$ cat src/rtl/obi_lsu_pkg.sv
// Shared types and helpers for the OBI load/store manager.
// Provides access-size and FSM encodings, byte-enable constants and the alignment check.
package obi_lsu_pkg;

  typedef enum logic [1:0] {
    BYTE    = 2'b00,
    HALF    = 2'b01,
    WORD    = 2'b10,
    ILLEGAL = 2'b11
  } lsu_size_e;

  typedef enum logic [1:0] {
    IDLE = 2'b00,
    REQ  = 2'b01,
    RESP = 2'b10,
    DONE = 2'b11
  } lsu_state_e;

  localparam logic [3:0] BE_BYTE0   = 4'b0001;
  localparam logic [3:0] BE_HALF_LO = 4'b0011;
  localparam logic [3:0] BE_HALF_HI = 4'b1100;
  localparam logic [3:0] BE_WORD    = 4'b1111;
  localparam logic [3:0] BE_NONE    = 4'b0000;

  // Illegal size is folded in so a single test rejects every access that must not reach the bus.
  function automatic logic misaligned(input lsu_size_e size, input logic [1:0] off);
    logic bad;
    case (size)
      BYTE:    bad = 1'b0;
      HALF:    bad = off[0];
      WORD:    bad = (off != 2'b00);
      default: bad = 1'b1;
    endcase
    return bad;
  endfunction

endpackage

$ cat src/rtl/obi_lsu_align.sv
// Combinational lane steering: byte enables and replicated store data for the bus,
// lane extraction and sign/zero extension for returned load data.
module obi_lsu_align
  import obi_lsu_pkg::*;
(
  input  logic [1:0]  size_i,
  input  logic [1:0]  off_i,
  input  logic        unsigned_i,
  input  logic [31:0] wdata_i,
  input  logic [31:0] rdata_i,
  output logic [3:0]  be_o,
  output logic [31:0] wdata_o,
  output logic [31:0] rdata_o
);

  logic [31:0] shifted_s;
  lsu_size_e   size_s;

  assign size_s = lsu_size_e'(size_i);

  // Store side: byte enables and store data replicated across all lanes.
  always_comb begin
    be_o    = BE_NONE;
    wdata_o = 32'h0000_0000;
    case (size_s)
      BYTE: begin
        be_o    = BE_BYTE0 << off_i;
        wdata_o = {4{wdata_i[7:0]}};
      end
      HALF: begin
        if (off_i[1]) begin
          be_o = BE_HALF_HI;
        end else begin
          be_o = BE_HALF_LO;
        end
        wdata_o = {2{wdata_i[15:0]}};
      end
      WORD: begin
        be_o    = BE_WORD;
        wdata_o = wdata_i;
      end
      default: begin
        be_o    = BE_NONE;
        wdata_o = 32'h0000_0000;
      end
    endcase
  end

  // Load side: bring the addressed lane down to bit 0, then extend.
  always_comb begin
    shifted_s = rdata_i >> {off_i, 3'b000};
    rdata_o   = 32'h0000_0000;
    case (size_s)
      BYTE:    rdata_o = {{24{~unsigned_i & shifted_s[7]}}, shifted_s[7:0]};
      HALF:    rdata_o = {{16{~unsigned_i & shifted_s[15]}}, shifted_s[15:0]};
      WORD:    rdata_o = rdata_i;
      default: rdata_o = 32'h0000_0000;
    endcase
  end

endmodule

$ cat src/rtl/obi_lsu_mgr.sv
// OBI manager for a core LSU data port: one outstanding access, IDLE -> REQ -> RESP -> DONE.
// Rejected accesses (misaligned or illegal size) skip the bus and complete with an error.
module obi_lsu_mgr
  import obi_lsu_pkg::*;
#(
  parameter int ADDR_W = 32
) (
  input  logic              clk,
  input  logic              reset,
  input  logic              lsu_req_i,
  input  logic              lsu_we_i,
  input  logic [1:0]        lsu_size_i,
  input  logic              lsu_unsigned_i,
  input  logic [ADDR_W-1:0] lsu_addr_i,
  input  logic [31:0]       lsu_wdata_i,
  output logic              lsu_busy_o,
  output logic              lsu_valid_o,
  output logic [31:0]       lsu_rdata_o,
  output logic              lsu_err_o,
  output logic              obi_req_o,
  input  logic              obi_gnt_i,
  output logic [ADDR_W-1:0] obi_addr_o,
  output logic              obi_we_o,
  output logic [3:0]        obi_be_o,
  output logic [31:0]       obi_wdata_o,
  input  logic              obi_rvalid_i,
  input  logic [31:0]       obi_rdata_i,
  input  logic              obi_err_i
);

  lsu_state_e        state_q, state_d;
  logic              we_q, uns_q;
  logic [1:0]        size_q;
  logic [ADDR_W-1:0] addr_q;
  logic [31:0]       wdata_q;
  logic              valid_q, err_q;
  logic [31:0]       rdata_q;

  logic              accept_s, finish_s, done_err_s;
  logic [31:0]       done_rdata_s;
  logic [3:0]        be_s;
  logic [31:0]       bus_wdata_s, ext_rdata_s;

  obi_lsu_align u_align (
    .size_i     (size_q),
    .off_i      (addr_q[1:0]),
    .unsigned_i (uns_q),
    .wdata_i    (wdata_q),
    .rdata_i    (obi_rdata_i),
    .be_o       (be_s),
    .wdata_o    (bus_wdata_s),
    .rdata_o    (ext_rdata_s)
  );

  // FSM state register.
  always_ff @(posedge clk or negedge reset) begin
    if (!reset) begin
      state_q <= IDLE;
    end else begin
      state_q <= state_d;
    end
  end

  // Next-state logic plus the completion result captured on entry to DONE.
  always_comb begin
    state_d      = state_q;
    accept_s     = 1'b0;
    finish_s     = 1'b0;
    done_err_s   = 1'b0;
    done_rdata_s = 32'h0000_0000;
    case (state_q)
      IDLE: begin
        if (lsu_req_i) begin
          accept_s = 1'b1;
          if (misaligned(lsu_size_e'(lsu_size_i), lsu_addr_i[1:0])) begin
            state_d    = DONE;
            finish_s   = 1'b1;
            done_err_s = 1'b1;
          end else begin
            state_d = REQ;
          end
        end else begin
          state_d = IDLE;
        end
      end
      REQ: begin
        if (obi_gnt_i) begin
          state_d = RESP;
        end else begin
          state_d = REQ;
        end
      end
      RESP: begin
        if (obi_rvalid_i) begin
          state_d    = DONE;
          finish_s   = 1'b1;
          done_err_s = obi_err_i;
          if (obi_err_i || we_q) begin
            done_rdata_s = 32'h0000_0000;
          end else begin
            done_rdata_s = ext_rdata_s;
          end
        end else begin
          state_d = RESP;
        end
      end
      DONE:    state_d = IDLE;
      default: state_d = IDLE;
    endcase
  end

  // Request capture and completion results; rdata/err hold until the next completion.
  always_ff @(posedge clk or negedge reset) begin
    if (!reset) begin
      we_q    <= 1'b0;
      uns_q   <= 1'b0;
      size_q  <= 2'b00;
      addr_q  <= {ADDR_W{1'b0}};
      wdata_q <= 32'h0000_0000;
      valid_q <= 1'b0;
      err_q   <= 1'b0;
      rdata_q <= 32'h0000_0000;
    end else begin
      valid_q <= finish_s;
      if (accept_s) begin
        we_q    <= lsu_we_i;
        uns_q   <= lsu_unsigned_i;
        size_q  <= lsu_size_i;
        addr_q  <= lsu_addr_i;
        wdata_q <= lsu_wdata_i;
      end
      if (finish_s) begin
        err_q   <= done_err_s;
        rdata_q <= done_rdata_s;
      end
    end
  end

  // Address-phase signals are qualified by REQ so the bus sees zeros otherwise.
  assign obi_req_o   = (state_q == REQ);
  assign obi_addr_o  = obi_req_o ? {addr_q[ADDR_W-1:2], 2'b00} : {ADDR_W{1'b0}};
  assign obi_we_o    = obi_req_o & we_q;
  assign obi_be_o    = obi_req_o ? be_s : BE_NONE;
  assign obi_wdata_o = obi_req_o ? bus_wdata_s : 32'h0000_0000;

  assign lsu_busy_o  = (state_q != IDLE);
  assign lsu_valid_o = valid_q;
  assign lsu_rdata_o = rdata_q;
  assign lsu_err_o   = err_q;

endmodule

$ cat config.mk
export PLATFORM = ihp-sg13g2
export DESIGN_NAME = obi_lsu_mgr
export DESIGN_NICKNAME = d
export VERILOG_FILES = /design/src/rtl/obi_lsu_pkg.sv /design/src/rtl/obi_lsu_align.sv /design/src/rtl/obi_lsu_mgr.sv
export SDC_FILE = /design/constraint.sdc
export NUM_CORES = 1
export LEC_CHECK = 0
export BUFFER_PORTS_ARGS = -buffer_cell sg13g2_buf_2
export CORE_MARGIN = 25
export CORE_UTILIZATION = 25
export CTS_CLUSTER_SIZE = 5
export DETAILED_ROUTE_END_ITERATION = 7
export GPL_ROUTABILITY_DRIVEN = 0
export PLACE_DENSITY_LB_ADDON = 0.1
export SYNTH_ARGS = -nofsm -noshare
export SYNTH_HDL_FRONTEND = slang
export SYNTH_SLANG_ARGS = --single-unit
export TNS_END_PERCENT = 5
$ cat constraint.sdc
create_clock -name clk -period 2.8 [get_ports clk]
set_clock_uncertainty 0.2 [all_clocks]
set_input_delay 0.14 -clock clk [delete_from_list [all_inputs] [get_ports clk]]
set_output_delay 0.14 -clock clk [all_outputs]
set_load 0.05 [all_outputs]
# --- After elaboration in Yosys (flattened, before gate mapping) ---
# Index checks and enable logic that the tools add are counted.
op_classes:
  addsub: 0
  multipliers: 0
  div_mod_pow: 0
  n_lt_le_gt_ge: 0
  eq_ne: 7
  n_shift: 2
  mux: 26
  n_bitwise: 4
  n_reduce_logical: 6
op_table:
  columns: ["cell", "n"]
  rows:
  - ["$pmux W32 S3", 2]
  - ["$mux W32", 5]
  - ["$shr A32 B5 Y16", 1]
  - ["$pmux W4 S3", 1]
  - ["$mux W1", 9]
  - ["$eq A2 B2 Y1 const B", 4]
  - ["$mux W4", 2]
  - ["$pmux W2 S4", 1]
  - ["$eq A2 B1 Y1 const B", 3]
  - ["$logic_not A2 Y1", 3]
  - ["$mux W2", 3]
  - ["$pmux W1 S2", 2]
  - ["$reduce_bool A2 Y1", 2]
  - ["$shl A1 B2 Y4 const A", 1]
  - ["$and A1 B1 Y1", 3]
  - ["$pmux W1 S3", 1]
  - ["$logic_or A1 B1 Y1", 1]
  - ["$not A1 Y1", 1]
word_totals:
  reg_bits: 104
  latchBits: 0
  mem_bits_rw: 0
  rom_bits: 0
  input_bits: 106
  word_cells: 54
  memories: 0

# --- Longest topological paths before layout ---
# Gate-level depths: netlist of the first run.
logic_depth:
  depth_word: 7
  ltp_mapped: 7
  mapped_depth_nobuf: 4

# --- Cells and area by module ---
# From an unflattened synthesis of the first run, not the netlist that was laid out.
hier_totals:
  hier_cells: 618
  area_unflattened_um2: 10682.3
by_module_without_submodules:
  columns: ["mod", "instances", "cells_per_inst", "area_per_inst_um2", "seq_area_each_um2"]
  rows:
  - ["obi_lsu_mgr", 1, 420, 8680.1, 5094.8]
  - ["obi_lsu_align", 1, 198, 2002.2, 0.0]

# --- Worst setup path after synthesis of the first run ---
# OpenSTA, ideal clock, no wires.
synth_timing:
  path_type: "reg2out"
  start: "register state_q[0]"
  end: "output port obi_addr_o[22]"
  t_arrival_ns: 1.074
  setup_slack_ns: 1.386
  stages_incl_launch_ff: 7
  path_cell_list: "dfrbpq_1 > buf_16 > nand2b_1 > buf_2 > inv_1 > buf_1 > and2_1"
synth_between:
  elab_chain_len: 2
synth_rtl:
  columns: ["item", "line", "text"]
  rows:
  - ["from (decl)", "obi_lsu_mgr.sv:31", "lsu_state_e state_q, state_d;"]
  - ["from (signal assigned)", "obi_lsu_mgr.sv:60", "state_q <= state_d;"]
  - ["$eq A2 B1 Y1", "obi_lsu_mgr.sv:140", "assign obi_req_o = (state_q == REQ);"]
  - ["net obi_req_o", "obi_lsu_mgr.sv:20", "output logic obi_req_o,"]
  - ["$mux W32", "obi_lsu_mgr.sv:141", "assign obi_addr_o = obi_req_o ? {addr_q[ADDR_W-1:2], 2'b00} : {ADDR_W{1'b0}};"]
  - ["to (decl)", "obi_lsu_mgr.sv:22", "output logic [ADDR_W-1:0] obi_addr_o,"]
# The timed path passes the listed nets, and every way through them passes these cells.

# --- Final worst setup path of the first run ---
layout_timing:
  start: "register state_q[0]"
  end: "output port obi_addr_o[28]"
layout_between:
  elab_chain_len: 2
layout_rtl:
  columns: ["item", "line"]
  rows:
  - ["$eq A2 B1 Y1", "obi_lsu_mgr.sv:140"]
  - ["$mux W32", "obi_lsu_mgr.sv:141"]
# No other way between the ends.

==> impl_metrics.json, run 1 <==
{
  "maxCapViolCount": 0,
  "synth_seq_cells": 104,
  "power.share.clock": 0.174,
  "vdd_drop_max_mv": 5.39,
  "powerDensity_mw_per_mm2": 530,
  "cts_tree": "done",
  "cp_data_required_time_ns": 2.46,
  "power_frac_comb": 0.399,
  "cpPeakStageDelay_ns": 0.23,
  "grt_max_degree": 17,
  "internal-power_uw": 4980,
  "synth_top_area_share": 0.514,
  "p_leak_uw": 1.65,
  "hold_viol": 0,
  "clk_pin_slew_worst_paths_ns": 0.03,
  "layout-drive-gt1-share": 0.267,
  "cts_hold_buf": 106,
  "setup_tns_ns": 0,
  "drt-initial-drc-count": 221,
  "p_sw_frac": 0.342,
  "initial_core_util": 0.254,
  "use_metal4": 0,
  "drc_errors": 0,
  "htreeDepth": 4,
  "placed_cells": 773,
  "p_seq_frac": 0.428,
  "grt_pass1_wl_um": 44800,
  "postSynthCellCount": 546,
  "cts_setup_buffers": 0,
  "grt.metal2_usage": 0.156,
  "cpMostUsedCell": "buf_1",
  "slew_headroom": 0.820,
  "grt_overflow": 0,
  "avgRoutedWirePerCell_um": 34.3,
  "yosys.area.top_type": "dfrbpq_1",
  "core-area_mm2": 0.0390,
  "crit_type": "reg -> out",
  "worst-path-buf-inv": 6,
  "multi_input_area_mm2": 0.00421,
  "root_buffer": "buf_8",
  "post_cts_resize_count": 0,
  "final-setup-viol-count": 0,
  "post-route-period-util": 0.744,
  "taps": 0,
  "via_per_inst": 5.66,
  "dpl.hpwl_um": 25500,
  "ys.flop_type": "dfrbpq_1",
  "track_usage": 0.0656,
  "status": "complete, but fails checks",
  "cp_slowest_cell": "dfrbpq_1",
  "grt_most_used_layer": "Metal2",
  "seqCellArea_mm2": 0.00509,
  "crit_fanout": 8,
  "io_pins": 211,
  "die_area_mm2": 0.0621,
  "io_buffer_count": 208,
  "drt_first_pass_iters": 4,
  "synth.cell_area_mm2": 0.00991,
  "clock.fmax_mhz": 480,
  "final_max_slew_viol_count": 0,
  "worst_setup_path_start_kind": "flop",
  "num-nets-final": 1004,
  "fillers": 2489,
  "fp-row-count": 52,
  "synth.distinct_cells": 34,
  "end_kind": "primary output",
  "hp-class": "in -> reg",
  "p_switching_uw": 2590,
  "ys_warn_count": 1,
  "clockBufferDepth": 2,
  "synth_area_leaders": "dfrbpq_1, mux2_1, nand3_1, and2_1, nand2_1",
  "r2r_slack_ns": 0.74,
  "die_h_um": 249,
  "antenna_left": 0,
  "syn_avg_cell_area_um2": 18.2,
  "syn_to_final_growth_pct": 44.0,
  "grt_pass1_vias": 5603,
  "cp_cell_sequence": "buf_1 -> nand2b_1 -> inv_1 -> buf_1 -> buf_1 -> buf_1 -> and2_1 -> buf_2",
  "cts.sinks": 104,
  "arrival_ns": 1.74,
  "die_w_um": 249,
  "ys_seq_area_frac": 0.514,
  "critical-path-top-delay-family": "buffers and inverters",
  "cts_buffers": 17,
  "antenna_found_initial": 0,
  "finalCriticalPeriod_ns": 2.08,
  "violations": "fanout limit",
  "rsz0062_at_grt": "false",
  "final_cells": 904,
  "dr_total_vias": 5114,
  "fanout_violations": 1,
  "worstMarginPinSlew_ns": 0.452,
  "routed_wl_um": 31000,
  "metal3_usage": 0.111,
  "n_antenna_cell": 0,
  "insertion_delay_ns": 0.29
}
==> worst register-to-register path: cells and delay by family (launching register included) <==
kind / cells / stage delay [ns]
buf+inv: 4 / 0.87
flops: 1 / 0.22
compound gates: 2 / 0.15
simple gates: 2 / 0.51
==> per-layer routing <==
| metal | vias up | part of all wire | wire, um |
|---|---|---|---|
| Metal4 | 0 | 0.0083 | 256 |
| Metal2 | 2382 | 0.52 | 16200 |
| Metal3 | 54 | 0.47 | 14500 |
| Metal1 | 2678 | - | - |
| Metal5 | - | 0 | 0 |
==> through the flow <==
stage          utilization  hold WS (ns)  total power, uW  area (um2)  setup slack [ns]
4_1_cts              0.366       0.00972             7650       14300             0.647
2_1_floorplan            -        0.0356             5330        9920              1.39
5_1_grt              0.366        0.0378             7960       14300             0.509
3_5_place_dp         0.302        0.0863             6190       11800             0.963
3_3_place_gp         0.302        0.0879             6170       11800             0.988
6_report             0.366        0.0282             7570       14300             0.717
==> cells in the final DEF, fill, tap and decap left out, drive strengths merged, types with 2 or more instances in the layout <==
| master | count |
|---|---|
| dfrbpq | 104 |
| nor2 | 25 |
| nor3 | 6 |
| nand4 | 14 |
| a21oi | 26 |
| buf | 295 |
| nand2b | 9 |
| or4 | 2 |
| nand3b | 3 |
| inv | 16 |
| tielo | 2 |
| nor2b | 7 |
| mux2 | 80 |
| and2 | 49 |
| a22oi | 20 |
| or2 | 3 |
| o21ai | 21 |
| nand3 | 55 |
| a21o | 2 |
| dlygate4sd3 | 106 |
| nand2 | 54 |
==> state kept, by name, indices dropped and copies added, names as in the netlist <==
register     count
addr_q          32
lsu_rdata_o     32
wdata_q         32
size_q           2
state_q          2
lsu_err_o        1
lsu_valid_o      1
uns_q            1
we_q             1
==> cell usage after synthesis, drive strengths merged, types with 7 or more instances <==
master / count
nor2: 25
a21oi: 26
nand2: 54
nand4: 14
mux2: 80
buf: 52
nand3: 55
o21ai: 21
dfrbpq: 104
nor2b: 7
inv: 8
a22oi: 20
nand2b: 9
and2: 49
==> final cells by class <==
| cell class | count | share of cell area |
|---|---|---|
| Clock buffer | 17 | 0.0525 |
| Clock inverter | 8 | 0.00305 |
| Inverter | 8 | 0.00318 |
| Multi-Input combinational cell | 381 | 0.295 |
| Sequential cell | 104 | 0.357 |
| Tie cell | 2 | 0.00102 |
| Timing Repair Buffer | 384 | 0.289 |
==> power by group through the flow <==
stage	Combinational (uW)	Clock, uW	Sequential, uW
final	3020	1320	3240
after floorplan	1950	0	3370
after global routing	3240	1410	3310
after detailed placement	2930	0	3260
after CTS	3050	1350	3250
after global placement	2910	0	3260
==> final timing paths <==
path                       cells past startpoint         endpoint      startpoint
max                                            8   obi_addr_o[28]      state_q[0]
min                                            4       state_q[0]       lsu_req_i
max reg2reg                                    8  lsu_rdata_o[15]      state_q[1]
min reg2reg                                    2   lsu_rdata_o[1]  lsu_rdata_o[1]
max in group asynchronous                      4  lsu_rdata_o[21]           reset
min in group asynchronous                      2  lsu_rdata_o[14]           reset
==> kinds of logic after synthesis <==
group | synth area share
simple gates | 0.209
flops | 0.514
mux | 0.147
compound gates | 0.0689
buf+inv | 0.0611
other cells | 0.000732
Note: power is estimated with default switching activity, not from simulation.
==> run 2: changes to the inputs <==
--- a/config.mk
+++ b/config.mk
@@ -5,6 +5,7 @@
 export SDC_FILE = /design/constraint.sdc
 export NUM_CORES = 1
 export LEC_CHECK = 0
+export ABC_AREA = 1
 export BUFFER_PORTS_ARGS = -buffer_cell sg13g2_buf_2
 export CORE_MARGIN = 25
 export CORE_UTILIZATION = 25
==> constraint.sdc (replaced) <==
create_clock -name clk -period 1.7 [get_ports clk]
set_clock_uncertainty 0.2 [all_clocks]
set_input_delay 0.085 -clock clk [delete_from_list [all_inputs] [get_ports clk]]
set_output_delay 0.085 -clock clk [all_outputs]
set_load 0.05 [all_outputs]
==> run 2 against run 1 <==
  * Die area up 1.0%
  * Setup slack got worse by 0.63 ns
  * Largest power group is now combinational logic
  * Combinational power is 74% higher
  * Sequential power is 55% higher
  * Register-to-register slack lost 0.63 ns
  * The flow still finishes with violations (fanout limit)
  * Clock power up 67%
  * Final cell count is 17% higher
  * Synthesized cell count grew 23%
  * Via count rose by 6.9%
  * Largest cell class unchanged
  * Highest routed layer unchanged
  * Cell area is 3.5% higher
  * Utilization increased by 1.0 points
  * Non-clock buffer count rose by 19
==> impl_metrics.json, run 2 <==
{
  "status": "complete, but fails checks",
  "violations": "fanout limit",
  "drt-initial-drc-count": 226,
  "num-nets-final": 1159,
  "drc_errors": 0,
  "clockBufferDepth": 2,
  "htreeDepth": 4,
  "hold_viol": 0,
  "crit_fanout": 8,
  "synth_top_area_share": 0.507,
  "internal-power_uw": 7940,
  "power_frac_comb": 0.421,
  "cts.sinks": 104,
  "core-area_mm2": 0.0392,
  "cts_buffers": 17,
  "dr_total_vias": 5467,
  "track_usage": 0.0665,
  "grt_max_degree": 17,
  "fanout_violations": 1,
  "p_switching_uw": 4530,
  "layout-drive-gt1-share": 0.265,
  "n_antenna_cell": 0,
  "p_sw_frac": 0.363,
  "fp-row-count": 52,
  "placed_cells": 923,
  "die_w_um": 250,
  "ys_seq_area_frac": 0.507,
  "yosys.area.top_type": "dfrbpq_1",
  "syn_avg_cell_area_um2": 15.0,
  "antenna_found_initial": 0,
  "grt_overflow": 0,
  "root_buffer": "buf_8",
  "synth.cell_area_mm2": 0.0100,
  "arrival_ns": 1.60,
  "antenna_left": 0,
  "avgRoutedWirePerCell_um": 29.7,
  "io_pins": 211,
  "powerDensity_mw_per_mm2": 844,
  "p_seq_frac": 0.402,
  "final_common_cell": "buf_2",
  "dp_worst_setup_slack_ns": 0.236,
  "worstMarginPinSlew_ns": 0.391,
  "grt_pass1_vias": 6043,
  "synth_seq_cells": 104,
  "ys.flop_type": "dfrbpq_1",
  "post-route-period-util": 0.952,
  "io_buffer_count": 208,
  "clk_pin_slew_worst_paths_ns": 0.03,
  "vdd_drop_max_mv": 19.8,
  "hold_depth": 2,
  "setup_tns_ns": 0,
  "final-setup-viol-count": 0,
  "cp_data_required_time_ns": 1.68,
  "cts_tree": "done",
  "setup_slack_ns": 0.0823,
  "synth.distinct_cells": 23,
  "maxCapViolCount": 0,
  "postSynthCellCount": 671,
  "die_area_mm2": 0.0627,
  "whs_ns": 0.0902,
  "ys_warn_count": 1,
  "dpl.hpwl_um": 25300,
  "final_max_slew_viol_count": 0,
  "finalCriticalPeriod_ns": 1.62,
  "hp-class": "reg -> reg",
  "p_leak_uw": 1.62,
  "routed_wl_um": 31400,
  "drt_first_pass_iters": 4,
  "rr_worst_depth": 8,
  "die_h_um": 250,
  "grt_pass1_wl_um": 45600,
  "via_per_inst": 5.16,
  "end_kind": "flop",
  "insertion_delay_ns": 0.30,
  "synth_top_cells_by_count": "nand2_1, dfrbpq_1, inv_1",
  "initial_core_util": 0.256,
  "clock.fmax_mhz": 618,
  "syn_to_final_growth_pct": 47.1,
  "power.share.clock": 0.177,
  "total_power_uw": 12500,
  "layout_common_cells": "buf_2, nand2_1, dlygate4sd3_1, dfrbpq_1, inv_1",
  "worst_setup_path_start_kind": "input port",
  "synth_area_leaders": "dfrbpq_1, nand2_1, mux2_1, o21ai_1, a21oi_1",
  "synth.most_common_cell": "nand2_1",
  "taps": 0,
  "slew_headroom": 0.844,
  "crit_type": "in -> reg",
  "final_cells": 1059,
  "rsz0062_at_grt": "true"
}
run 2: changes by cell type after synthesis, sizes merged, moves of 11 or more:
cell,delta
nand3,-19
a22oi,-17
nor2b,+27
nand4,-14
o21ai,+33
buf,-11
inv,+63
a21oi,+27
and2,-49
nand2,+113
mux2,-49
nor2,+39
run 2: cell families after synthesis:
| family | synth area share |
|---|---|
| AO/OA/AOI/OAI | 0.0999 |
| buffers and inverters | 0.0867 |
| flip-flops | 0.507 |
| multiplexers | 0.0560 |
| other | 0.000723 |
| AND/OR/NAND/NOR | 0.249 |
run 2: power groups by stage:
stage	combinational [uW]	clock, uW	sequential (uW)
after floorplan	3220	0	5300
after global placement	5090	0	5040
after detailed placement	5050	0	5040
after CTS	5290	2270	5020
after global routing	5720	2350	5100
final	5250	2210	5020
run 2: area by class of cell:
cell class | count | area, um2
clock buffer | 17 | 749
clock inverter | 8 | 43.5
fill | 2613 | 24500
inverter | 71 | 408
multi-input combinational | 454 | 4080
sequential | 104 | 5100
tie | 2 | 14.5
timing repair buffer | 403 | 4380
run 2: metrics by stage:
step                utilization  area, um2
CTS                       0.375      14700
global placement          0.309      12100
finish                    0.376      14800
floorplan                     -      10100
detailed placement        0.309      12100
global route              0.376      14800
run 2: worst paths after layout:
kind,slack [ns],end,startpoint
max,0.08,lsu_err_o,lsu_size_i[1]
min,0.09,lsu_rdata_o[28],lsu_rdata_o[28]
max reg2reg,0.11,lsu_rdata_o[1],addr_q[1]
min reg2reg,0.09,lsu_rdata_o[28],lsu_rdata_o[28]
max in group asynchronous,0.56,addr_q[17],reset
min in group asynchronous,0.24,wdata_q[21],reset
run 2: layer usage:
metal   part of all wire  wire length, um  vias up  track usage
Metal1                 -                -     2976            -
Metal2              0.53            16800     2427        0.162
Metal3              0.46            14400       64        0.110
Metal4            0.0083              262        0            0
Metal5                 0                0        -            0
run 2: repair_timing:
| action | CTS | global route |
|---|---|---|
| setup buffers | 3 | 0 |
| setup endpoints to repair | 16 | 59 |
| gates resized for setup | 6 | 15 |
| hold buffers | 107 | 1 |
| endpoints found under the hold margin | 110 | 1 |
| cloned | 0 | 0 |
run 2: worst max-delay path, cell delays in order:
cell,delay [ns]
dlygate4sd3_1,0.37
buf_2,0.08
inv_1,0.07
a21oi_1,0.08
o21ai_1,0.15
nand2_2,0.12
inv_4,0.07
buf_2,0.13
a22oi_1,0.07
dlygate4sd3_1,0.38
==> run 3: changes to the inputs <==
--- a/config.mk
+++ b/config.mk
@@ -5,7 +5,6 @@
 export SDC_FILE = /design/constraint.sdc
 export NUM_CORES = 1
 export LEC_CHECK = 0
-export ABC_AREA = 1
 export BUFFER_PORTS_ARGS = -buffer_cell sg13g2_buf_2
 export CORE_MARGIN = 25
 export CORE_UTILIZATION = 25
==> run 3 against run 2 <==
  * Critical path type is now reg -> out
  * Largest cell class unchanged
  * Global-route usage is 0.075 points lower
  * Power is 0.91% higher
  * Cell area is 1.6% lower
  * Combinational power is 3.8% lower
  * The run still ends with fanout limit unresolved
  * Sequential power is 7.0% higher
  * Sequential share of layout area is 0.51 points higher
  * First-iteration DRC count is 5.8% lower
  * Clock-buffer cell count stayed put
  * Flip-flop and latch count stayed put
  * Hold slack worse by 0.021 ns
==> impl_metrics.json, run 3 (synthesis results as in run 1) <==
{
  "die_area_mm2": 0.0621,
  "dp_worst_setup_slack_ns": 0.128,
  "avgRoutedWirePerCell_um": 33.8,
  "crit_type": "reg -> out",
  "layout_common_cells": "buf_2, dlygate4sd3_1, dfrbpq_1, mux2_1, buf_1",
  "worst_setup_path_start_kind": "flop",
  "insertion_delay_ns": 0.30,
  "clockBufferDepth": 2,
  "violations": "fanout limit",
  "rr_worst_depth": 6,
  "syn_to_final_growth_pct": 46.7,
  "io_buffer_count": 208,
  "num-nets-final": 1019,
  "fanout_violations": 1,
  "antenna_left": 0,
  "setup_slack_ns": 0.116,
  "n_antenna_cell": 0,
  "fp-row-count": 52,
  "dpl.hpwl_um": 25800,
  "core-area_mm2": 0.0390,
  "clock.fmax_mhz": 631,
  "grt_overflow": 0,
  "worstMarginPinSlew_ns": 0.404,
  "finalCriticalPeriod_ns": 1.58,
  "antenna_found_initial": 0,
  "grt_pass1_vias": 5761,
  "htreeDepth": 4,
  "drt-initial-drc-count": 213,
  "cts_tree": "done",
  "final-setup-viol-count": 0,
  "dr_total_vias": 5123,
  "r2r_end": "lsu_rdata_o[24]",
  "routed_wl_um": 31100,
  "total_power_uw": 12600,
  "die_h_um": 249,
  "grt_pass1_wl_um": 44900,
  "status": "complete, but fails checks",
  "drc_errors": 0,
  "crit_start": "state_q[1]",
  "r2r_slack_ns": 0.18,
  "placed_cells": 786,
  "end_kind": "primary output",
  "cp_data_required_time_ns": 1.41,
  "crit_fanout": 8,
  "critPathCapture": "obi_wdata_o[2]",
  "taps": 0,
  "cts.sinks": 104,
  "grt_max_degree": 17,
  "clk_pin_slew_worst_paths_ns": 0.03,
  "final_cells": 919,
  "rsz0062_at_grt": "true",
  "reg2reg_from": "state_q[1]",
  "hp-class": "in -> reg",
  "cts_buffers": 17,
  "p_leak_uw": 1.63,
  "fillers": 2514,
  "vdd_drop_max_mv": 7.85,
  "track_usage": 0.0658,
  "slew_headroom": 0.839,
  "powerDensity_mw_per_mm2": 865,
  "utilization": 0.373,
  "initial_core_util": 0.254,
  "maxCapViolCount": 0,
  "root_buffer": "buf_8",
  "whs_ns": 0.0694,
  "die_w_um": 249,
  "final_max_slew_viol_count": 0,
  "arrival_ns": 1.30,
  "drt_first_pass_iters": 4,
  "layout-drive-gt1-share": 0.289,
  "post-route-period-util": 0.932,
  "via_per_inst": 5.57,
  "hold_viol": 0,
  "final_common_cell": "buf_2",
  "io_pins": 211
}
[run 3: cell types whose count changed in the layout (fill, tap and decap cells not counted), sizes merged, moves of 33 or more]
cell	before	now
nand2	167	54
inv	79	16
and2	0	49
mux2	31	80
nor2	64	25
o21ai	54	21
[run 3: worst min path at each step]
stage                              start         end  slack (ns)  depth (start not counted)
final                          lsu_req_i  addr_q[13]        0.07                          5
after CTS                      lsu_req_i  addr_q[13]        0.06                          5
after detailed placement       obi_gnt_i  state_q[1]        0.07                          3
after floorplan                    reset   addr_q[0]       -0.02                          0
after global placement    lsu_addr_i[18]  addr_q[18]        0.07                          2
after global routing           lsu_req_i  addr_q[13]        0.09                          5
[run 3: final cells by class]
type	instances	area, um2	area share
Sequential cell	104	5100	0.350
Timing Repair Buffer	399	4370	0.300
Multi-Input combinational cell	381	4220	0.290
Clock buffer	17	749	0.0515
Inverter	8	50.8	0.00349
Clock inverter	8	43.5	0.00299
Tie cell	2	14.5	0.000998
[run 3: per-stage QoR]
step                instance area [um2]  setup TNS, ns
finish                            14500              0
global route                      14500       -0.00512
CTS                               14500        -0.0658
detailed placement                11900              0
global placement                  11900              0
floorplan                          9920              0
[run 3: worst max-delay path, stage by stage (launching register included)]
cell,delay (ns)
dfrbpq_1,0.21
nand2b_2,0.18
a21oi_2,0.13
buf_1,0.19
and2_1,0.14
buf_2,0.16
[run 3: timing repair]
| action | in CTS | in global routing |
|---|---|---|
| hold buffers | 107 | 0 |
| hold endpoints to repair | 112 | 0 |
| setup buffers | 1 | 0 |
| setup endpoints to repair | 50 | 46 |
| gates resized for setup | 6 | 12 |
[run 3: per-layer routing]
| layer | track usage | wire, um | part of all wire |
|---|---|---|---|
| Metal5 | 0 | 0 | 0 |
| Metal4 | 0.00203 | 433 | 0.014 |
| Metal3 | 0.112 | 14500 | 0.47 |
| Metal2 | 0.154 | 16200 | 0.52 |
[run 3: power breakdown]
group	total [uW]	internal, uW	switching (uW)
sequential	5370	4830	541
combinational	5050	2070	2980
clock	2160	1420	739
